This run uses the IHP SG13G2 PDK with a modified .lib file. The gates' delay, capacitance and power values were changed, so the results differ from those of the original IHP SG13G2. The other PDK files (.lef, .gds, wire RC) are unchanged.

File: config.mk
export PLATFORM = ihp-sg13g2
export DESIGN_NAME = irq_trap_ctrl
export DESIGN_NICKNAME = d
export VERILOG_FILES = /design/src/rtl/csr_pkg.sv /design/src/rtl/trap_target_calc.sv /design/src/rtl/irq_trap_ctrl.sv
export SDC_FILE = /design/constraint.sdc
export NUM_CORES = 1
export LEC_CHECK = 0
export BUFFER_PORTS_ARGS = -buffer_cell sg13g2_buf_2
export CORE_ASPECT_RATIO = 2
export CORE_MARGIN = 20
export CORE_UTILIZATION = 52
export DETAILED_ROUTE_END_ITERATION = 10
export LIB_FILES = /design/modified/sg13g2_stdcell_typ_1p20V_25C.lib
export PLACE_DENSITY = 0.94
export SYNTH_ARGS = -nofsm -noshare
export SYNTH_HDL_FRONTEND = slang
export SYNTH_SLANG_ARGS = --single-unit
export TNS_END_PERCENT = 50
File: constraint.sdc
create_clock -name clk_i -period 6.7 [get_ports clk_i]
set_clock_uncertainty 0.2 [all_clocks]
set_input_delay 1.675 -clock clk_i [delete_from_list [all_inputs] [get_ports clk_i]]
set_output_delay 1.675 -clock clk_i [all_outputs]
set_load 0.005 [all_outputs]
File: src/rtl/csr_pkg.sv
// Shared machine-mode CSR definitions: addresses, bit positions, trap causes
// and the trap sequencer state encoding.
package csr_pkg;

  // CSR addresses
  localparam logic [11:0] MSTATUS = 12'h300;
  localparam logic [11:0] MIE     = 12'h304;
  localparam logic [11:0] MTVEC   = 12'h305;
  localparam logic [11:0] MEPC    = 12'h341;
  localparam logic [11:0] MCAUSE  = 12'h342;
  localparam logic [11:0] MIP     = 12'h344;

  // mstatus bit positions
  localparam int MIE_BIT  = 3;
  localparam int MPIE_BIT = 7;
  localparam int MPP_HI   = 12;
  localparam int MPP_LO   = 11;

  // mie / mip bit positions
  localparam int MTIP = 7;
  localparam int MEIP = 11;

  // mcause values for the two supported interrupt sources
  localparam logic [31:0] CAUSE_EXT   = 32'h8000_000B;
  localparam logic [31:0] CAUSE_TIMER = 32'h8000_0007;

  typedef enum logic [2:0] {
    IDLE,
    TR_EPC,
    TR_CAUSE,
    TR_STAT,
    TR_JUMP,
    MRET_ST,
    MRET_JUMP
  } trap_state_e;

endpackage

File: src/rtl/trap_target_calc.sv
// Trap vector target: direct mode jumps to the mtvec base, vectored mode
// (mtvec[1:0] == 2'b01) adds four bytes per cause number.
module trap_target_calc #(
  parameter int DW = 32
) (
  input  logic [DW-1:0] mtvec,
  input  logic [3:0]    cause_lo,
  output logic [DW-1:0] target
);

  logic [DW-1:0] base;
  logic [DW-1:0] offset;

  // Base address with mode bits stripped; offset wraps naturally at DW bits.
  always_comb begin
    base   = {mtvec[DW-1:2], 2'b00};
    offset = DW'({cause_lo, 2'b00});
    target = (mtvec[1:0] == 2'b01) ? base + offset : base;
  end

endmodule

File: src/rtl/irq_trap_ctrl.sv
// Interrupt trap sequencer. Accepts enabled timer/external interrupts, flushes
// and stalls the pipeline, writes mepc/mcause/mstatus through the shared CSR
// write port and redirects the PC; sequences mret the same way.
module irq_trap_ctrl
  import csr_pkg::*;
#(
  parameter int DW    = 32,
  parameter int ADDRW = 12
) (
  input  logic             clk_i,
  input  logic             rst_ni,
  input  logic             t_intr_i,
  input  logic             e_intr_i,
  input  logic             instr_valid_i,
  input  logic [DW-1:0]    pc_i,
  input  logic             is_mret_i,
  input  logic [DW-1:0]    mstatus_i,
  input  logic [DW-1:0]    mie_i,
  input  logic [DW-1:0]    mtvec_i,
  input  logic [DW-1:0]    mepc_i,
  input  logic             core_we_i,
  input  logic [ADDRW-1:0] core_addr_i,
  input  logic [DW-1:0]    core_wdata_i,
  output logic             csr_we_o,
  output logic [ADDRW-1:0] csr_addr_o,
  output logic [DW-1:0]    csr_wdata_o,
  output logic             core_stall_o,
  output logic             flush_o,
  output logic             pc_load_o,
  output logic [DW-1:0]    pc_o,
  output logic             busy_o
);

  trap_state_e state_q, state_d;

  logic [DW-1:0]    epc_q;
  logic [DW-1:0]    cause_q;
  logic             flush_q;
  logic             pc_load_q;
  logic [DW-1:0]    pc_q;
  logic             busy_q;

  logic             pend_e;
  logic             pend_t;
  logic             accept;
  logic [DW-1:0]    cause_sel;
  logic [DW-1:0]    target;
  logic [DW-1:0]    stat_trap;
  logic [DW-1:0]    stat_mret;
  logic             we_d;
  logic [ADDRW-1:0] addr_d;
  logic [DW-1:0]    wdata_d;
  logic             load_d;
  logic [DW-1:0]    load_pc_d;

  // Only the MTIP and MEIP enable bits matter here; fold the rest away.
  logic unused_mie;
  assign unused_mie = ^{mie_i[DW-1:MEIP+1], mie_i[MEIP-1:MTIP+1], mie_i[MTIP-1:0]};

  trap_target_calc #(.DW(DW)) u_target (
    .mtvec    (mtvec_i),
    .cause_lo (cause_q[3:0]),
    .target   (target)
  );

  // Pending interrupt detection, external beats timer.
  always_comb begin
    pend_e    = e_intr_i & mie_i[MEIP] & mstatus_i[MIE_BIT];
    pend_t    = t_intr_i & mie_i[MTIP] & mstatus_i[MIE_BIT];
    cause_sel = pend_e ? DW'(CAUSE_EXT) : DW'(CAUSE_TIMER);
  end

  // New mstatus images for trap entry and for mret.
  always_comb begin
    stat_trap                 = mstatus_i;
    stat_trap[MPIE_BIT]       = mstatus_i[MIE_BIT];
    stat_trap[MIE_BIT]        = 1'b0;
    stat_trap[MPP_HI:MPP_LO]  = 2'b11;
    stat_mret                 = mstatus_i;
    stat_mret[MIE_BIT]        = mstatus_i[MPIE_BIT];
    stat_mret[MPIE_BIT]       = 1'b1;
    stat_mret[MPP_HI:MPP_LO]  = 2'b11;
  end

  // Next-state logic and CSR write-port arbitration.
  always_comb begin
    // NOTE: every output of this block gets a default first so that no path
    // through the case leaves one unassigned, which would infer a latch.
    state_d   = state_q;
    accept    = 1'b0;
    we_d      = 1'b0;
    addr_d    = core_addr_i;
    wdata_d   = core_wdata_i;
    load_d    = 1'b0;
    load_pc_d = pc_q;

    unique case (state_q)
      IDLE: begin
        we_d = core_we_i;
        if (is_mret_i) begin
          state_d = MRET_ST;
        end else if ((pend_e | pend_t) & instr_valid_i) begin
          // The instruction being interrupted is flushed, so its write is dropped.
          accept  = 1'b1;
          we_d    = 1'b0;
          state_d = TR_EPC;
        end
      end
      TR_EPC: begin
        we_d    = 1'b1;
        addr_d  = ADDRW'(MEPC);
        wdata_d = epc_q;
        state_d = TR_CAUSE;
      end
      TR_CAUSE: begin
        we_d    = 1'b1;
        addr_d  = ADDRW'(MCAUSE);
        wdata_d = cause_q;
        state_d = TR_STAT;
      end
      TR_STAT: begin
        we_d    = 1'b1;
        addr_d  = ADDRW'(MSTATUS);
        wdata_d = stat_trap;
        state_d = TR_JUMP;
      end
      TR_JUMP: begin
        load_d    = 1'b1;
        load_pc_d = target;
        state_d   = IDLE;
      end
      MRET_ST: begin
        we_d    = 1'b1;
        addr_d  = ADDRW'(MSTATUS);
        wdata_d = stat_mret;
        state_d = MRET_JUMP;
      end
      MRET_JUMP: begin
        load_d    = 1'b1;
        load_pc_d = mepc_i;
        state_d   = IDLE;
      end
      default: state_d = IDLE;
    endcase
  end

  // State, latched trap context and registered pipeline-control outputs.
  always_ff @(posedge clk_i) begin
    // NOTE: non-blocking assignments keep every register sampling the
    // pre-edge values, independent of statement order.
    if (!rst_ni) begin
      state_q   <= IDLE;
      epc_q     <= '0;
      cause_q   <= '0;
      flush_q   <= 1'b0;
      pc_load_q <= 1'b0;
      pc_q      <= '0;
      busy_q    <= 1'b0;
    end else begin
      state_q   <= state_d;
      if (accept) begin
        epc_q   <= pc_i;
        cause_q <= cause_sel;
      end
      flush_q   <= accept;
      pc_load_q <= load_d;
      if (load_d) pc_q <= load_pc_d;
      busy_q    <= (state_d != IDLE);
    end
  end

  // A reset arriving mid-sequence must not let the current step's write out.
  assign csr_we_o     = we_d & rst_ni;
  assign csr_addr_o   = addr_d;
  assign csr_wdata_o  = wdata_d;
  assign core_stall_o = (busy_q | accept) & rst_ni;
  assign flush_o      = flush_q;
  assign pc_load_o    = pc_load_q;
  assign pc_o         = pc_q;
  assign busy_o       = busy_q;

endmodule
File: ihp-sg13g2_excerpts/config.mk
# Some lines of ihp-sg13g2/config.mk
# A value set with ?= is a default, which the design's own settings replace.
export DONT_USE_CELLS += \
sg13g2_lgcp_1 \
sg13g2_sighold \
sg13g2_slgcp_1 \
sg13g2_dfrbp_2
export MIN_ROUTING_LAYER    ?= Metal2
export MAX_ROUTING_LAYER    ?= Metal5
File: ihp-sg13g2_excerpts/tech.lef
# Some lines of ihp-sg13g2/lef/sg13g2_tech.lef
LAYER Metal2
  TYPE ROUTING ;
  DIRECTION VERTICAL ;
  PITCH 0.48 ;
  WIDTH 0.20 ;
END Metal2
LAYER Metal3
  TYPE ROUTING ;
  DIRECTION HORIZONTAL ;
  PITCH 0.42 ;
  WIDTH 0.20 ;
END Metal3
LAYER Metal4
  TYPE ROUTING ;
  DIRECTION VERTICAL ;
  PITCH 0.48 ;
  WIDTH 0.20 ;
END Metal4
LAYER Metal5
  TYPE ROUTING ;
  DIRECTION HORIZONTAL ;
  PITCH 0.42 ;
  WIDTH 0.20 ;
END Metal5
# Some lines of ihp-sg13g2/lef/sg13g2_stdcell.lef
SITE CoreSite
  CLASS CORE ;
  SIZE 0.48 BY 3.78 ;
END CoreSite
File: ihp-sg13g2_excerpts/setRC.tcl
# Some lines of ihp-sg13g2/setRC.tcl
# kohm/um and pF/um, for estimates until the routed wires are extracted.
set_layer_rc -layer Metal2 -resistance 2.53519E-03 -capacitance 1.69121E-04
set_layer_rc -layer Metal3 -resistance 1.54329E-03 -capacitance 1.82832E-04
set_layer_rc -layer Metal4 -resistance 6.31424E-04 -capacitance 1.66454E-04
set_layer_rc -layer Metal5 -resistance 6.84051E-04 -capacitance 8.57431E-05
set_wire_rc -signal -resistance 2.07259E-03 -capacitance 1.73072E-04
set_wire_rc -clock -resistance 2.48603E-03 -capacitance 1.44812E-04
File: ihp-sg13g2_excerpts/modified/cells.lib
/* Modified .lib (not the original IHP SG13G2 values) */
/* An excerpt, not the whole library; the values are the modified ones that the flow read. Cells:
   for some kinds of gate, the type with the most total area after synthesis of the first run. Some
   cells of the worst setup path after synthesis of the first run are included. Delay tables are
   given for some arcs of that path, cut to the rows and columns near its slews and loads. Further
   tables are examples, with their first few index points only. Other cells, attributes and tables
   are omitted. */
/* /design/modified/sg13g2_stdcell_typ_1p20V_25C.lib (modified) */
library (sg13g2_stdcell_typ_1p20V_25C) {
  delay_model : table_lookup;
  capacitive_load_unit (1,pf);
  leakage_power_unit : "1pW";
  time_unit : "1ns";
  voltage_unit : "1V";
  input_threshold_pct_fall : 50;
  input_threshold_pct_rise : 50;
  nom_voltage : 1.2;
  output_threshold_pct_fall : 50;
  output_threshold_pct_rise : 50;
  slew_lower_threshold_pct_fall : 20;
  slew_lower_threshold_pct_rise : 20;
  slew_upper_threshold_pct_fall : 80;
  slew_upper_threshold_pct_rise : 80;
  power_lut_template (POWER_7x7ds1) {
    variable_1 : input_transition_time;
    variable_2 : total_output_net_capacitance;
  }
  lu_table_template (TIMING_DELAY_7x7ds1) {
    variable_1 : input_net_transition;
    variable_2 : total_output_net_capacitance;
  }
  power_lut_template (passive_POWER_7x1ds1) {
    variable_1 : input_transition_time;
  }
  cell (sg13g2_a22oi_1) {
    area : 10.8486;
    cell_leakage_power : 227.739;
    pin (Y) {
      direction : "output";
      function : "!((A1*A2)+(B1*B2))";
      max_capacitance : 0.3;
      timing () {
        related_pin : "A1";
        timing_sense : negative_unate;
        timing_type : combinational;
        cell_rise (TIMING_DELAY_7x7ds1) {
          index_1 ("0.0186, 0.0966");
          index_2 ("0.001, 0.0234, 0.039");
          values ( \
            "0.0513715, 0.176272, 0.261954", \
            "0.0779266, 0.207913, 0.293949" \
          );
        }
      }
      internal_power () {
        related_pin : "B2";
        rise_power (POWER_7x7ds1) {
          index_1 ("0.0186, 0.0966, 0.174");
          index_2 ("0.001, 0.0234, 0.039");
          values ( \
            "0.0043663, 0.0047786, 0.0047587", \
            "0.00391949, 0.00439707, 0.00449901", \
            "0.00400791, 0.00436432, 0.00434992" \
          );
        }
      }
    }
    pin (A1) {
      direction : "input";
      capacitance : 0.00291739;
      rise_capacitance : 0.00289574;
      fall_capacitance : 0.00293905;
    }
    pin (A2) {
      direction : "input";
      capacitance : 0.00290995;
      rise_capacitance : 0.00295824;
      fall_capacitance : 0.00286167;
    }
    pin (B1) {
      direction : "input";
      capacitance : 0.0028556;
      rise_capacitance : 0.00298455;
      fall_capacitance : 0.00272666;
    }
    pin (B2) {
      direction : "input";
      capacitance : 0.00283447;
      rise_capacitance : 0.00289406;
      fall_capacitance : 0.00277488;
    }
  }
  cell (sg13g2_and2_1) {
    area : 9.072;
    cell_leakage_power : 271.092;
    pin (X) {
      direction : "output";
      function : "(A*B)";
      max_capacitance : 0.3;
      timing () {
        related_pin : "A";
        timing_sense : positive_unate;
        timing_type : combinational;
        cell_rise (TIMING_DELAY_7x7ds1) {
          index_1 ("0.0186, 0.0966, 0.174");
          index_2 ("0.001, 0.0234");
          values ( \
            "0.0875127, 0.178308", \
            "0.130003, 0.222083", \
            "0.157887, 0.251057" \
          );
        }
      }
    }
    pin (A) {
      direction : "input";
      capacitance : 0.00292394;
      rise_capacitance : 0.00292603;
      fall_capacitance : 0.00292185;
    }
    pin (B) {
      direction : "input";
      capacitance : 0.00291654;
      rise_capacitance : 0.00297792;
      fall_capacitance : 0.00285515;
    }
  }
  cell (sg13g2_buf_1) {
    area : 7.2576;
    cell_leakage_power : 227.253;
    pin (X) {
      direction : "output";
      function : "A";
      max_capacitance : 0.3;
      timing () {
        related_pin : "A";
        timing_sense : positive_unate;
        timing_type : combinational;
        cell_rise (TIMING_DELAY_7x7ds1) {
          index_1 ("0.0966, 0.174");
          index_2 ("0.001, 0.0234, 0.039");
          values ( \
            "0.109526, 0.196981, 0.254595", \
            "0.137, 0.225428, 0.282933" \
          );
        }
      }
    }
    pin (A) {
      direction : "input";
      capacitance : 0.00226339;
      rise_capacitance : 0.00229273;
      fall_capacitance : 0.00223405;
    }
  }
  cell (sg13g2_dfrbpq_1) {
    area : 48.9888;
    cell_leakage_power : 975.086;
    pin (Q) {
      direction : "output";
      function : "IQ";
      max_capacitance : 0.3;
      timing () {
        related_pin : "CLK";
        timing_sense : non_unate;
        timing_type : rising_edge;
        cell_rise (TIMING_DELAY_7x7ds1) {
          index_1 ("0.0186, 0.0966");
          index_2 ("0.001, 0.0234, 0.039");
          values ( \
            "0.239157, 0.338981, 0.405254", \
            "0.296641, 0.397344, 0.463795" \
          );
        }
      }
    }
    pin (CLK) {
      direction : "input";
      capacitance : 0.00271429;
      rise_capacitance : 0.00290996;
      fall_capacitance : 0.002486;
      internal_power () {
        rise_power (passive_POWER_7x1ds1) {
          index_1 ("0.0186, 0.0966");
          values ( \
            "0.0118201, 0.0114067" \
          );
        }
      }
    }
    pin (D) {
      direction : "input";
      capacitance : 0.00139123;
      rise_capacitance : 0.00138134;
      fall_capacitance : 0.00140113;
    }
    pin (RESET_B) {
      direction : "input";
      capacitance : 0.00498493;
      rise_capacitance : 0.00499466;
      fall_capacitance : 0.00497681;
    }
    ff (IQ,IQN) {
      clear : "RESET_B'";
      clocked_on : "CLK";
      next_state : "D";
    }
  }
  cell (sg13g2_inv_1) {
    area : 5.4432;
    cell_leakage_power : 132.307;
    pin (Y) {
      direction : "output";
      function : "!(A)";
      max_capacitance : 0.3;
      timing () {
        related_pin : "A";
        timing_sense : negative_unate;
        timing_type : combinational;
        cell_rise (TIMING_DELAY_7x7ds1) {
          index_1 ("0.0966, 0.174");
          index_2 ("0.001, 0.0234, 0.039");
          values ( \
            "0.0426217, 0.136296, 0.184406", \
            "0.0529215, 0.172302, 0.226024" \
          );
        }
      }
    }
    pin (A) {
      direction : "input";
      capacitance : 0.00326889;
      rise_capacitance : 0.00332789;
      fall_capacitance : 0.00320991;
    }
  }
  cell (sg13g2_mux2_1) {
    area : 18.144;
    cell_leakage_power : 426.166;
    pin (X) {
      direction : "output";
      function : "(!S*A0)+(S*A1)";
      max_capacitance : 0.3;
      timing () {
        related_pin : "A0";
        timing_sense : positive_unate;
        timing_type : combinational;
        cell_rise (TIMING_DELAY_7x7ds1) {
          index_1 ("0.0186, 0.0966, 0.174");
          index_2 ("0.001, 0.0234");
          values ( \
            "0.0777625, 0.147273", \
            "0.112718, 0.182556", \
            "0.136505, 0.207222" \
          );
        }
      }
    }
    pin (A0) {
      direction : "input";
      capacitance : 0.00275274;
      rise_capacitance : 0.00279478;
      fall_capacitance : 0.0027107;
    }
    pin (A1) {
      direction : "input";
      capacitance : 0.00285576;
      rise_capacitance : 0.00289763;
      fall_capacitance : 0.0028139;
    }
    pin (S) {
      direction : "input";
      capacitance : 0.00499981;
      rise_capacitance : 0.00504562;
      fall_capacitance : 0.00495399;
    }
  }
  cell (sg13g2_nand2_1) {
    area : 7.2576;
    cell_leakage_power : 102.369;
    pin (Y) {
      direction : "output";
      function : "!(A*B)";
      max_capacitance : 0.3;
    }
    pin (A) {
      direction : "input";
      capacitance : 0.00317452;
      rise_capacitance : 0.0032204;
      fall_capacitance : 0.00312864;
    }
    pin (B) {
      direction : "input";
      capacitance : 0.00327593;
      rise_capacitance : 0.00340563;
      fall_capacitance : 0.00314622;
    }
  }
  cell (sg13g2_nand2b_1) {
    area : 9.072;
    pin (Y) {
      direction : "output";
      function : "!(!A_N*B)";
      max_capacitance : 0.3;
      timing () {
        related_pin : "B";
        timing_sense : negative_unate;
        timing_type : combinational;
        cell_fall (TIMING_DELAY_7x7ds1) {
          index_1 ("0.0186, 0.0966");
          index_2 ("0.001, 0.0234");
          values ( \
            "0.0647327, 0.226585", \
            "0.104599, 0.287222" \
          );
        }
      }
    }
    pin (A_N) {
      direction : "input";
      capacitance : 0.0024664;
      rise_capacitance : 0.00249931;
      fall_capacitance : 0.00243349;
    }
    pin (B) {
      direction : "input";
      capacitance : 0.00332791;
      rise_capacitance : 0.00345808;
      fall_capacitance : 0.00319774;
    }
  }
  cell (sg13g2_nor2_1) {
    area : 7.2576;
    cell_leakage_power : 143.458;
    pin (Y) {
      direction : "output";
      function : "!(A+B)";
      max_capacitance : 0.3;
    }
    pin (A) {
      direction : "input";
      capacitance : 0.00310149;
      rise_capacitance : 0.00307242;
      fall_capacitance : 0.00313056;
    }
    pin (B) {
      direction : "input";
      capacitance : 0.00297744;
      rise_capacitance : 0.00305263;
      fall_capacitance : 0.00290225;
    }
  }
  cell (sg13g2_nor4_1) {
    area : 10.8864;
    pin (Y) {
      direction : "output";
      function : "!(A+B+C+D)";
      max_capacitance : 0.3;
      timing () {
        related_pin : "D";
        timing_sense : negative_unate;
        timing_type : combinational;
        cell_rise (TIMING_DELAY_7x7ds1) {
          index_1 ("0.0186, 0.0966, 0.174");
          index_2 ("0.001, 0.0234");
          values ( \
            "0.0855389, 0.408821", \
            "0.114888, 0.439392", \
            "0.137684, 0.471914" \
          );
        }
      }
    }
    pin (A) {
      direction : "input";
      capacitance : 0.00304648;
      rise_capacitance : 0.00301145;
      fall_capacitance : 0.00308151;
    }
    pin (B) {
      direction : "input";
      capacitance : 0.00306306;
      rise_capacitance : 0.00305375;
      fall_capacitance : 0.00307236;
    }
    pin (C) {
      direction : "input";
      capacitance : 0.00303178;
      rise_capacitance : 0.00304589;
      fall_capacitance : 0.00301765;
    }
    pin (D) {
      direction : "input";
      capacitance : 0.00288924;
      rise_capacitance : 0.00298295;
      fall_capacitance : 0.00279554;
    }
  }
  cell (sg13g2_o21ai_1) {
    area : 9.072;
    cell_leakage_power : 208.956;
    pin (Y) {
      direction : "output";
      function : "!((A1+A2)*B1)";
      max_capacitance : 0.3;
      timing () {
        related_pin : "A2";
        timing_sense : negative_unate;
        timing_type : combinational;
        cell_fall (TIMING_DELAY_7x7ds1) {
          index_1 ("0.0966, 0.174, 0.3294");
          index_2 ("0.001, 0.0234");
          values ( \
            "0.10511, 0.283485", \
            "0.126456, 0.332055", \
            "0.151707, 0.410271" \
          );
        }
      }
      internal_power () {
        related_pin : "B1";
        rise_power (POWER_7x7ds1) {
          index_1 ("0.0186, 0.0966");
          index_2 ("0.001, 0.0234");
          values ( \
            "0.00243386, 0.00317192", \
            "0.00221345, 0.00283272" \
          );
        }
      }
    }
    pin (A1) {
      direction : "input";
      capacitance : 0.00273096;
      rise_capacitance : 0.00280599;
      fall_capacitance : 0.00265593;
    }
    pin (A2) {
      direction : "input";
      capacitance : 0.00270589;
      rise_capacitance : 0.00285731;
      fall_capacitance : 0.00255446;
    }
    pin (B1) {
      direction : "input";
      capacitance : 0.0025998;
      rise_capacitance : 0.00267269;
      fall_capacitance : 0.00252691;
    }
  }
  cell (sg13g2_or4_1) {
    area : 14.5152;
    cell_leakage_power : 134.038;
    pin (X) {
      direction : "output";
      function : "(A+B+C+D)";
      max_capacitance : 0.3;
      timing () {
        related_pin : "A";
        timing_sense : positive_unate;
        timing_type : combinational;
        cell_rise (TIMING_DELAY_7x7ds1) {
          index_1 ("0.0186, 0.0966");
          index_2 ("0.001, 0.0234");
          values ( \
            "0.066199, 0.134447", \
            "0.108417, 0.176516" \
          );
        }
      }
    }
    pin (A) {
      direction : "input";
      capacitance : 0.00251021;
      rise_capacitance : 0.00252299;
      fall_capacitance : 0.00249744;
    }
    pin (B) {
      direction : "input";
      capacitance : 0.00242224;
      rise_capacitance : 0.00245628;
      fall_capacitance : 0.0023882;
    }
    pin (C) {
      direction : "input";
      capacitance : 0.00239046;
      rise_capacitance : 0.00243991;
      fall_capacitance : 0.00234102;
    }
    pin (D) {
      direction : "input";
      capacitance : 0.00231082;
      rise_capacitance : 0.00241197;
      fall_capacitance : 0.00220967;
    }
  }
  cell (sg13g2_tiehi) {
    area : 7.2576;
    cell_leakage_power : 85.9378;
    pin (L_HI) {
      direction : "output";
      function : "1";
    }
  }
  cell (sg13g2_xor2_1) {
    area : 14.5152;
    cell_leakage_power : 282.77;
    pin (X) {
      direction : "output";
      function : "(A^B)";
      max_capacitance : 0.3;
      timing () {
        related_pin : "A";
        timing_sense : non_unate;
        timing_type : combinational;
        cell_rise (TIMING_DELAY_7x7ds1) {
          index_1 ("0.0186, 0.0966");
          index_2 ("0.001, 0.0234, 0.039");
          values ( \
            "0.0575517, 0.186854, 0.275412", \
            "0.0855928, 0.219292, 0.308138" \
          );
        }
      }
    }
    pin (A) {
      direction : "input";
      capacitance : 0.00540055;
      rise_capacitance : 0.00546483;
      fall_capacitance : 0.00533627;
    }
    pin (B) {
      direction : "input";
      capacitance : 0.00482747;
      rise_capacitance : 0.00490376;
      fall_capacitance : 0.00475118;
    }
  }
}
# results with the modified .lib
* Use of the excerpt's cells after synthesis of the first run *
cells by type
  cell type         number  area of all instances (µm²)
  dfrbpq_1          73      3576.2
  o21ai_1           72      653.2
  a22oi_1           56      607.5
  nand2_1           82      595.1
  mux2_1            28      508.0
  nand2b_1          39      353.8
  buf_1             47      341.1
  xor2_1            19      275.8
  and2_1            23      208.7
  nor2_1            16      116.1
  inv_1             16      87.1
  or4_1             2       29.0
  nor4_1            1       10.9
  tiehi             1       7.3
  other types (19)  186     2008.5
  all cells         661     9378.3

* Slew, load and delay along the worst setup path after synthesis of the first run *
Ideal clock, no wire load.

start of the path
  path type = input-to-output
  input arrival = 1.6750 ns

arcs
  cell type  timing arc  edge in and out  input slew (ns)  load capacitance (pF)  arc delay (ns)  arrival at the output (ns)
  nand2_1    B to Y      rise to fall     0.0000           0.0031                 0.0646          1.7396
  nor2_1     A to Y      fall to rise     0.0474           0.0063                 0.0985          1.8381
  nand2b_1   B to Y      rise to fall     0.0878           0.0056                 0.1373          1.9754
  nor4_1     D to Y      fall to rise     0.0911           0.0023                 0.1315          2.1069
  buf_1      A to X      rise to rise     0.1309           0.0164                 0.1822          2.2891
  buf_1      A to X      rise to rise     0.1029           0.0288                 0.2192          2.5083
  o21ai_1    A2 to Y     rise to fall     0.1660           0.0032                 0.1442          2.6526
  inv_1      A to Y      fall to rise     0.0967           0.0050                 0.0594          2.7119

at the end point
  arrival time = 2.7119 ns
  required time = 4.8250 ns
  slack = 2.1131 ns

# results with the modified .lib
==> out/metrics.yaml, run 1 <==
power_and_ir_drop:
  p_int_mw: 1.44
  power_density_nw_per_um2: 132
  comb_power_share: 0.169
  ir_drop_mv: 1.83
  sw_frac_of_total: 0.165
  leakagePower_nw: 601
  power.clock.fraction: 0.445
  power_switching_mw: 0.285
  seq_power_share: 0.387
  fin_total_pwr_mw: 1.72
place:
  place_hpwl_um: 23700
  port-buffer-count: 259
  gp_routability_congestion: 0.590
  pre_cts_slack_ns: 2.05
die:
  fp.dieH_um: 230
  rows: 49
  die_x_um: 135
  floorplan.initialDensity: 0.536
  io_pins: 292
  well_taps: 0
  core_sq_um: 17500
  design.die.area_sq_um: 31000
clock_tree:
  cts_root_buffer: "sg13g2_buf_8"
  cts_setup_buffers: 0
  clkLatencyLatePin_ns: 0.41
  ctsHoldBuffers: 0
  clock-sinks: 73
  clkTransAtPathRegs_ns: 0.04
  cts_bufs_inserted: 17
  max-clock-path-buffers: 2
  cts.repair.resized: 0
  tritoncts_clock_tree: "done"
  ctsHtreeMaxLevel: 4
routing:
  finalWirelength_um: 28300
  antenna_left: 0
  routedWlPerCell_um: 27.5
  via_count: 6138
  drt-pass1-iter-count: 4
  drc: 0
  routed_via_density: 5.96
  drtIter0Drc: 450
timing:
  relSlewSlack: 0.693
  max_freq_mhz: 217
  min_period_over_period: 0.689
  period_minus_slack_ns: 4.62
  worst_hold_check_slack_ns: 0.249
  fanout_violations: 1
  finalSetupTns_ns: 0
  worstMarginPinSlew_ns: 0.770
  setup_viol: 0
  grt_setup_unrepaired: "no"
  final_critical_path_setup_slack_ns: 2.08
  report.final.hold_viol_count: 0
  final_max_slew_viol_count: 0
hold_path:
  hold_path_class: "reg -> reg"
synth:
  synth_cell_type_count: 33
  synth_ff_type: "sg13g2_dfrbpq_1"
  synthesis.area_per_instance_sq_um: 14.2
  syn-cell-area_sq_um: 9380
  synth.yosys.seq_area_share: 0.381
  synth_seq_cells: 73
  yosysWarningCount: 1
  postSynthCellCount: 661
final_layout:
  number_of_nets_in_the_finished_design: 1236
  layout.area.seq_sq_um: 3580
  proportion_of_layout_cells_with_a_drive_suffix_above_1: 0.280
  multiInputGateArea_sq_um: 5190
  layout.filler_cells: 839
  syn2layout_area_growth_pct: 39.5
  finalCoreUtilization: 0.747
  insertedDiodeCount: 0
setup_path:
  crit_path_cell_trace: "buf_2, a22oi_1, nor2_1, nand2b_1, nor4_1, o21ai_1, inv_1, buf_2"
  library_cell_contributing_the_largest_single_delay_on_the_critical_path: "sg13g2_nor4_1"
  cp-end-kind: "output pin"
  crit_path_frequent_cell: "sg13g2_buf_2"
  critical_path.top_delay_family: "simple AND/OR/NAND/NOR gates"
  setup.reg_to_reg.worst_slack_ns: 3.53
  worst-setup-path-type: "in -> out"
  cp_slowest_stage_delay_ns: 0.25
  critPathMaxFanout: 2
  cp_data_required_time_ns: 4.83
  cp_data_arrival_time_ns: 2.74
  worst_setup_path_start_kind: "primary input"
  cp.buffers_inverters: 3
run:
  maxCapViolCount: 0
global_routing:
  grt_start_max_net_pins: 17
  grtUsageTotal: 0.124
  first_global_vias: 5827
  grt_pass1_wl_um: 41600
  grt_overflow_total: 0
  initial_antenna_violation_count: 0
outcome:
  status: "finished with violations"
  failed_checks: "max-fanout violations"
==> placed cells by master, fill, tap and decap left out, types with 3 or more instances in the layout <==
| cell type | instances |
|---|---|
| sg13g2_a21o_1 | 25 |
| sg13g2_nor2_1 | 16 |
| sg13g2_nor3_1 | 6 |
| sg13g2_buf_16 | 16 |
| sg13g2_mux2_1 | 28 |
| sg13g2_dfrbpq_1 | 73 |
| sg13g2_xnor2_1 | 6 |
| sg13g2_tiehi | 73 |
| sg13g2_buf_1 | 72 |
| sg13g2_nor2b_1 | 3 |
| sg13g2_nand3_1 | 44 |
| sg13g2_xor2_1 | 19 |
| sg13g2_nand4_1 | 17 |
| sg13g2_inv_1 | 16 |
| sg13g2_and2_1 | 23 |
| sg13g2_nand2_1 | 82 |
| sg13g2_o21ai_1 | 72 |
| sg13g2_a21oi_1 | 50 |
| sg13g2_a22oi_1 | 56 |
| sg13g2_a221oi_1 | 11 |
| sg13g2_nand2b_1 | 39 |
| sg13g2_buf_2 | 266 |
==> Yosys cell counts, drive strengths merged (3+ instances only) <==
library cell  instances  area share
nor2                 18       0.015
a21o                 25       0.034
nand2                82       0.063
and2                 23       0.022
nand3                44       0.043
xor2                 19       0.029
nand2b               39       0.038
nor2b                 3      0.0029
buf                  58       0.053
mux2                 28       0.054
xnor2                 6      0.0093
o21ai                72       0.070
nand4                17       0.020
a22oi                56       0.065
a21oi                50       0.048
nor3                  6      0.0058
dfrbpq               73        0.38
inv                  18       0.012
a221oi               11       0.017
==> worst paths after layout <==
kind	endpoint	cells past startpoint	start
worst max-delay path	core_stall_o	8	mie_i[11]
worst min-delay path	pc_o[0]	2	pc_o[0]
worst max register to register	pc_o[17]	9	cause_q[1]
worst min register to register	pc_o[0]	2	pc_o[0]
==> flip-flops by register name, indices dropped and copies added, names as in the netlist <==
signal     flops
pc_o          32
flush_o        1
epc_q         32
pc_load_o      1
busy_o         1
state_q        3
cause_q        3
==> per-stage QoR <==
step / instance area [sq um] / instances
finish: 13100 / 1030
global route: 13100 / 1030
CTS: 13100 / 1030
detailed placement: 12300 / 1006
global placement: 12300 / 1006
floorplan: 9900 / 733
==> worst reg2reg max path, delay by kind of cell, from the launching register on <==
family / cells / stage delay [ns]
buffers and inverters: 3 / 0.79
DFF: 1 / 0.47
xor gates and xnor gates: 1 / 0.17
AOI/OAI and AO/OA: 3 / 0.83
and+or+nand+nor: 2 / 0.48
==> cells by family after synthesis <==
kind of cell           share of synthesized area
AND/OR/NAND/NOR                            0.226
AO/OA/AOI/OAI                              0.234
buffers and inverters                     0.0650
flip-flops                                 0.381
multiplexers                              0.0542
XOR/XNOR                                  0.0387
other                                   0.000774
==> final cells by class <==
cell class	count	share of cell area
clock buffer	24	0.0621
sequential	73	0.273
timing repair buffer	331	0.219
multi-input combinational	511	0.396
tie	73	0.0405
inverter	18	0.00832
==> routing by layer <==
layer	wire, um	global-route usage	vias up
Metal1	-	-	3078
Metal2	14000	0.326	2754
Metal3	12300	0.179	306
Metal4	2040	0.0110	0
Metal5	0	0	-
==> power by group through the flow <==
stage          registers [mW]  clock network, mW  logic [mW]
5_1_grt                 0.667              0.793       0.313
3_3_place_gp            0.673                  0       0.280
2_1_floorplan           0.671                  0       0.139
3_5_place_dp            0.674                  0       0.285
6_report                0.666              0.766       0.291
4_1_cts                 0.666              0.774       0.288
Note: power is estimated with default switching activity, not from simulation.
==> inputs of run 2 (changes only) <==
Settings changed: CORE_UTILIZATION 52 to 44, PLACE_DENSITY 0.94 to 0.85.
Clock period 6.7 ns to 3.7 ns, I/O delays scaled along.
# results with the modified .lib
==> run 2 against run 1 <==
Effect of this change:
- the run still ends with max-fanout violations unresolved
- via count shrank 0.94%
- setup slack lost 1.9 ns
- non-clock buffer count grew 9
- sequential share of layout area shrank 0.16 points
- critical path depth is the same
- routed wire length grew 1.1%
- sequential cell count is the same
- clock power grew 80%
- critical path type is now reg -> out
- largest power group unchanged
- highest routed layer unchanged
==> out/metrics.yaml, run 2 (synthesized netlist as in run 1, its figures left out) <==
routing:
  via_count: 6080  # was 6,138
  dr_wl_metal3_um: 12500  # was 12,300 um
  routedWlPerCell_um: 27.6  # was 27.5 um
  drtIter0Drc: 480  # was 450
  metal4_length_um: 1580  # was 2040 um
  top_signal_layer_used: "Metal4"  # unchanged
  finalWirelength_um: 28600  # was 28,300 um
  drc: 0  # unchanged
  drt-pass1-iter-count: 5  # was 4
  drt-metal2-wl_um: 14500  # was 14,000 um
  routed_via_density: 5.85  # was 5.96
  antenna_left: 0  # unchanged
setup_path:
  worst_setup_path_start_kind: "register"  # was primary input
  worst-setup-path-type: "reg -> out"  # was in -> out
  cp_data_required_time_ns: 2.57  # was 4.83 ns
  critPathMaxFanout: 7  # was 2
  cp-end-kind: "output pin"  # unchanged
  cp_data_arrival_time_ns: 2.34  # was 2.74 ns
  setup.reg_to_reg.worst_slack_ns: 0.88  # was 3.53 ns
clock_tree:
  clkLatencyLatePin_ns: 0.40  # was 0.41 ns
  cts_bufs_inserted: 17  # unchanged
  cts_root_buffer: "sg13g2_buf_8"  # unchanged
  max-clock-path-buffers: 2  # unchanged
  tritoncts_clock_tree: "done"  # unchanged
  ctsHtreeMaxLevel: 4  # unchanged
  clkTransAtPathRegs_ns: 0.04  # about the same
  cts_setup_buffers: 0  # unchanged
  ctsHoldBuffers: 0  # unchanged
  clock-sinks: 73  # unchanged
global_routing:
  grt_pass1_wl_um: 41900  # was 41,600 um
  grt_start_max_net_pins: 17  # unchanged
  grt_overflow_total: 0  # unchanged
  grtUsageTotal: 0.108  # was 0.124
  initial_antenna_violation_count: 0  # unchanged
  first_global_vias: 5731  # was 5,827
run:
  maxCapViolCount: 0  # unchanged
die:
  well_taps: 0  # unchanged
  die_x_um: 143  # was 135 um
  core_sq_um: 20600  # was 17,500 sq um
  design.die.area_sq_um: 35300  # was 31,000 sq um
  floorplan.initialDensity: 0.456  # was 0.536
  rows: 53  # was 49
  io_pins: 292  # unchanged
  fp.dieH_um: 246  # was 230 um
power_and_ir_drop:
  fin_total_pwr_mw: 3.12  # was 1.72 mW
  ir_drop_mv: 3.82  # was 1.83 mV
  power_density_nw_per_um2: 237  # was 132 nW/um^2
  leakagePower_nw: 861  # was 601 nW
timing:
  final_max_slew_viol_count: 0  # unchanged
  final_critical_path_setup_slack_ns: 0.233  # was 2.08 ns
  period_minus_slack_ns: 3.47
  min_period_over_period: 0.937
  setup_viol: 0  # unchanged
  fanout_violations: 1  # unchanged
  max_freq_mhz: 288
  relSlewSlack: 0.784  # was 0.693
  report.final.hold_viol_count: 0  # unchanged
  finalSetupTns_ns: 0  # unchanged
  worstMarginPinSlew_ns: 0.541  # was 0.770 ns
  grt_setup_unrepaired: "no"  # unchanged
outcome:
  status: "finished with violations"  # unchanged
  failed_checks: "max-fanout violations"  # unchanged
place:
  gp_routability_congestion: 0.585  # was 0.590
  place.detailed.instances: 1015  # was 1,006
  port-buffer-count: 259  # unchanged
  pre_cts_slack_ns: 0.379  # was 2.05 ns
  place_hpwl_um: 24400  # was 23,700 um
final_layout:
  proportion_of_layout_cells_with_a_drive_suffix_above_1: 0.282  # was 0.280
  number_of_nets_in_the_finished_design: 1245  # was 1,236
  finish.cell_count_without_fillers: 1039  # was 1,030
  insertedDiodeCount: 0  # unchanged
  layout.cells.most_common: "sg13g2_buf_2"  # unchanged
  most-common-layout-cells: "270 x sg13g2_buf_2, 82 x sg13g2_nand2_1, 77 x sg13g2_buf_1, 73 x sg13g2_dfrbpq_1, 73 x sg13g2_tiehi"  # was 266 x sg13g2_buf_2, 82 x sg13g2_nand2_1, 73 x sg13g2_dfrbpq_1, 73 x sg13g2_tiehi
  syn2layout_area_growth_pct: 40.3  # was 39.5%
  finalCoreUtilization: 0.640  # was 0.747
hold_path:
  hold_path_class: "reg -> reg"  # unchanged
## run 2: metrics by stage
| step | cell area [sq um] | hold slack (ns) |
|---|---|---|
| 6_report | 13200 | 0.254 |
| 5_1_grt | 13200 | 0.283 |
| 4_1_cts | 13200 | 0.256 |
| 3_5_place_dp | 12300 | 0.240 |
| 3_3_place_gp | 12300 | 0.229 |
| 2_1_floorplan | 9900 | 0.227 |
## run 2: per-layer routing
metal	GRT usage	vias up
Metal5	0	-
Metal4	0.00204	0
Metal3	0.159	262
Metal2	0.280	2717
Metal1	-	3101
## run 2: power by group
group	internal [mW]	switching [mW]	total, mW
Sequential	1.19	0.0140	1.21
Combinational	0.298	0.234	0.532
Clock	1.12	0.267	1.38
## run 2: layout make-up
class | instances | area (sq um)
fillers | 1126 | 7420
multi-input cells | 511 | 5190
flip-flops and latches | 73 | 3580
repair buffers | 340 | 2940
clock buffers | 24 | 813
tie cells | 73 | 530
inverters | 18 | 109
## run 2: path summary, 6_finish.rpt
kind / to / startpoint / cells after the start
setup / recovery: csr_wdata_o[4] / state_q[1] / 8
hold / removal: pc_o[1] / pc_o[1] / 2
setup reg to reg: pc_o[31] / state_q[0] / 8
hold reg to reg: pc_o[1] / pc_o[1] / 2
## run 2: timing repair
item                                   CTS  global route
resized for setup                        0             2
endpoints found under the hold margin    0             0
setup endpoints to repair                0             8
## run 2: critical path, cell delays in order, from the launching register on
cell and delay, ns:
sg13g2_dfrbpq_1 0.33, sg13g2_buf_1 0.24, sg13g2_buf_1 0.28, sg13g2_buf_1 0.27, sg13g2_buf_1 0.26, sg13g2_mux2_1 0.20, sg13g2_a22oi_1 0.07, sg13g2_o21ai_1 0.13
sg13g2_buf_2 0.15
==> inputs of run 3 (changes only) <==
Settings changed: CORE_ASPECT_RATIO 2 to 0.6, CORE_MARGIN 20 to not set.
# results with the modified .lib
==> run 3 against run 2 <==
Effect of this change:
- the flow still finishes with violations (max-fanout violations)
- hold slack improved by 0.00067 ns
- total power rose by 0.36%
- combinational power barely moved
- critical endpoint is now csr_wdata_o[31]
- highest routed layer is now Metal5
==> out/metrics.yaml, run 3 (synthesized netlist as in run 1, its figures left out) <==
outcome:
  status: "finished with violations"  # unchanged
  failed_checks: "max-fanout violations"  # unchanged
final_layout:
  proportion_of_layout_cells_with_a_drive_suffix_above_1: 0.280  # was 0.282
  number_of_nets_in_the_finished_design: 1246  # was 1,245
  finalCoreUtilization: 0.639  # was 0.640
  most-common-layout-cells: "268 x sg13g2_buf_2, 82 x sg13g2_nand2_1, 79 x sg13g2_buf_1, 73 x sg13g2_dfrbpq_1, 73 x sg13g2_tiehi"  # was 270 x sg13g2_buf_2, 82 x sg13g2_nand2_1, 77 x sg13g2_buf_1, 73 x sg13g2_dfrbpq_1, 73 x sg13g2_tiehi
  layout.cells.most_common: "sg13g2_buf_2"  # unchanged
  insertedDiodeCount: 0  # unchanged
  syn2layout_area_growth_pct: 40.4  # was 40.3%
setup_path:
  setup.reg_to_reg.worst_slack_ns: 0.78  # was 0.88 ns
  reg2reg_to: "pc_o[5]"  # was pc_o[31]
  crit_path_cell_trace: "inv_1, nor2_1, buf_1, buf_1, a221oi_1, o21ai_1, buf_2"  # was buf_1, buf_1, buf_1, buf_1, mux2_1, a22oi_1, o21ai_1, buf_2
  cp.buffers_inverters: 4  # was 5
  cp_data_required_time_ns: 2.57  # about the same
  worst-setup-path-type: "reg -> out"  # unchanged
  worst_setup_path_start_kind: "register"  # unchanged
  cp_slowest_stage_delay_ns: 0.39  # was 0.33 ns
  library_cell_contributing_the_largest_single_delay_on_the_critical_path: "sg13g2_dfrbpq_1"  # unchanged
  r2r-start: "state_q[2]"  # was state_q[0]
  cp_data_arrival_time_ns: 2.34  # about the same
  r2r_cells: 9  # was 8
  critPathMaxFanout: 8  # was 7
  crit_path_frequent_cell: "sg13g2_buf_1"  # unchanged
  cp-end-kind: "output pin"  # unchanged
  critical_path.top_delay_family: "buffers and inverters"  # unchanged
die:
  floorplan.initialDensity: 0.455  # was 0.456
  die_x_um: 224  # was 143 um
  core_sq_um: 20600  # about the same
  fp.dieH_um: 148  # was 246 um
  design.die.area_sq_um: 33100  # was 35,300 sq um
  well_taps: 0  # unchanged
  rows: 29  # was 53
  io_pins: 292  # unchanged
clock_tree:
  ctsHoldBuffers: 0  # unchanged
  ctsHtreeMaxLevel: 4  # unchanged
  cts.repair.resized: 0  # unchanged
  tritoncts_clock_tree: "done"  # unchanged
  cts_bufs_inserted: 17  # unchanged
  cts_root_buffer: "sg13g2_buf_8"  # unchanged
  max-clock-path-buffers: 2  # unchanged
  cts_setup_buffers: 0  # unchanged
  clkLatencyLatePin_ns: 0.40  # about the same
  clkTransAtPathRegs_ns: 0.04  # about the same
  clock-sinks: 73  # unchanged
global_routing:
  grt_use_metal2: 0.257  # was 0.280
  use_metal3: 0.194  # was 0.159
  grtUsagemetal4: 0.000955  # was 0.00204
  initial_antenna_violation_count: 0  # unchanged
  grt_pass1_wl_um: 42700  # was 41,900 um
  grt_overflow_total: 0  # unchanged
  grtUsageTotal: 0.111  # was 0.108
  first_global_vias: 6143  # was 5,731
  grt_start_max_net_pins: 17  # unchanged
  top_usage_layer: "Metal2"  # unchanged
timing:
  relSlewSlack: 0.808  # was 0.784
  final_critical_path_setup_slack_ns: 0.238  # was 0.233 ns
  grt_setup_unrepaired: "no"  # unchanged
  min_period_over_period: 0.936  # was 0.937
  final_max_slew_viol_count: 0  # unchanged
  report.final.hold_viol_count: 0  # unchanged
  worst_hold_check_slack_ns: 0.254  # about the same
  fanout_violations: 1  # unchanged
  period_minus_slack_ns: 3.46  # was 3.47 ns
  finalSetupTns_ns: 0  # unchanged
  worstMarginPinSlew_ns: 0.482  # was 0.541 ns
  setup_viol: 0  # unchanged
  max_freq_mhz: 289  # was 288 MHz
place:
  place_hpwl_um: 23900  # was 24,400 um
  port-buffer-count: 259  # unchanged
  pre_cts_slack_ns: 0.380  # was 0.379 ns
  gp_routability_congestion: 0.609  # was 0.585
hold_path:
  holdPathEnd: "pc_o[1]"  # unchanged
  hold-path-cell-count: 2  # unchanged
  hold_sp: "pc_o[1]"  # unchanged
  hold_path_class: "reg -> reg"  # unchanged
power_and_ir_drop:
  ir_drop_mv: 3.20  # was 3.82 mV
  fin_total_pwr_mw: 3.13  # was 3.12 mW
  leakagePower_nw: 871  # was 861 nW
  power_density_nw_per_um2: 238  # was 237 nW/um^2
routing:
  routedWlPerCell_um: 27.3  # was 27.6 um
  via_count: 5943  # was 6,080
  routed_via_density: 5.71  # was 5.85
  drc: 0  # unchanged
  drtIter0Drc: 425  # was 480
  antenna_left: 0  # unchanged
  finalWirelength_um: 28400  # was 28,600 um
  drt-pass1-iter-count: 4  # was 5
run:
  maxCapViolCount: 0  # unchanged
==> run 3: changes by cell type in the layout (fill, tap and decap cells not counted) <==
cell and delta:
sg13g2_buf_1 +2, sg13g2_buf_2 -2, sg13g2_buf_4 +1, sg13g2_nor2_1 +1, sg13g2_nor2_2 -1
==> run 3: how the worst max path moves through the flow <==
stage | to | startpoint | cells past startpoint
CTS | csr_wdata_o[31] | state_q[0] | 7
global placement | epc_q[6] | mstatus_i[3] | 11
finish | csr_wdata_o[31] | state_q[0] | 7
detailed placement | epc_q[6] | mstatus_i[3] | 11
global route | csr_wdata_o[31] | state_q[0] | 7
floorplan | core_stall_o | instr_valid_i | 8
==> run 3: stage by stage <==
stage | std cells | area, sq um
floorplan | 733 | 9900
global placement | 1016 | 12400
detailed placement | 1016 | 12400
CTS | 1040 | 13200
global route | 1040 | 13200
finish | 1040 | 13200
==> run 3: worst register-to-register path: cells and delay by family (launching register included) <==
kind	cells	stage delay [ns]
buf+inv	6	1.51
compound gates	1	0.20
simple gates	2	0.38
flops	1	0.40
==> run 3: layout make-up <==
class                   instances  area [sq um]
repair buffers                341          2960
multi-input cells             511          5190
inverters                      18           109
fillers                      1122          7460
flip-flops and latches         73          3580
tie cells                      73           530
clock buffers                  24           813
==> run 3: power breakdown <==
group          switching, mW  internal [mW]  total [mW]
clock                  0.275           1.12        1.39
combinational          0.236          0.297       0.533
sequential            0.0152           1.19        1.21
==> run 3: per-layer routing <==
metal   vias to the layer above  wire [um]
Metal4                        3        759
Metal5                        -         13
Metal3                      155      13800
Metal2                     2688      13800
Metal1                     3097          -
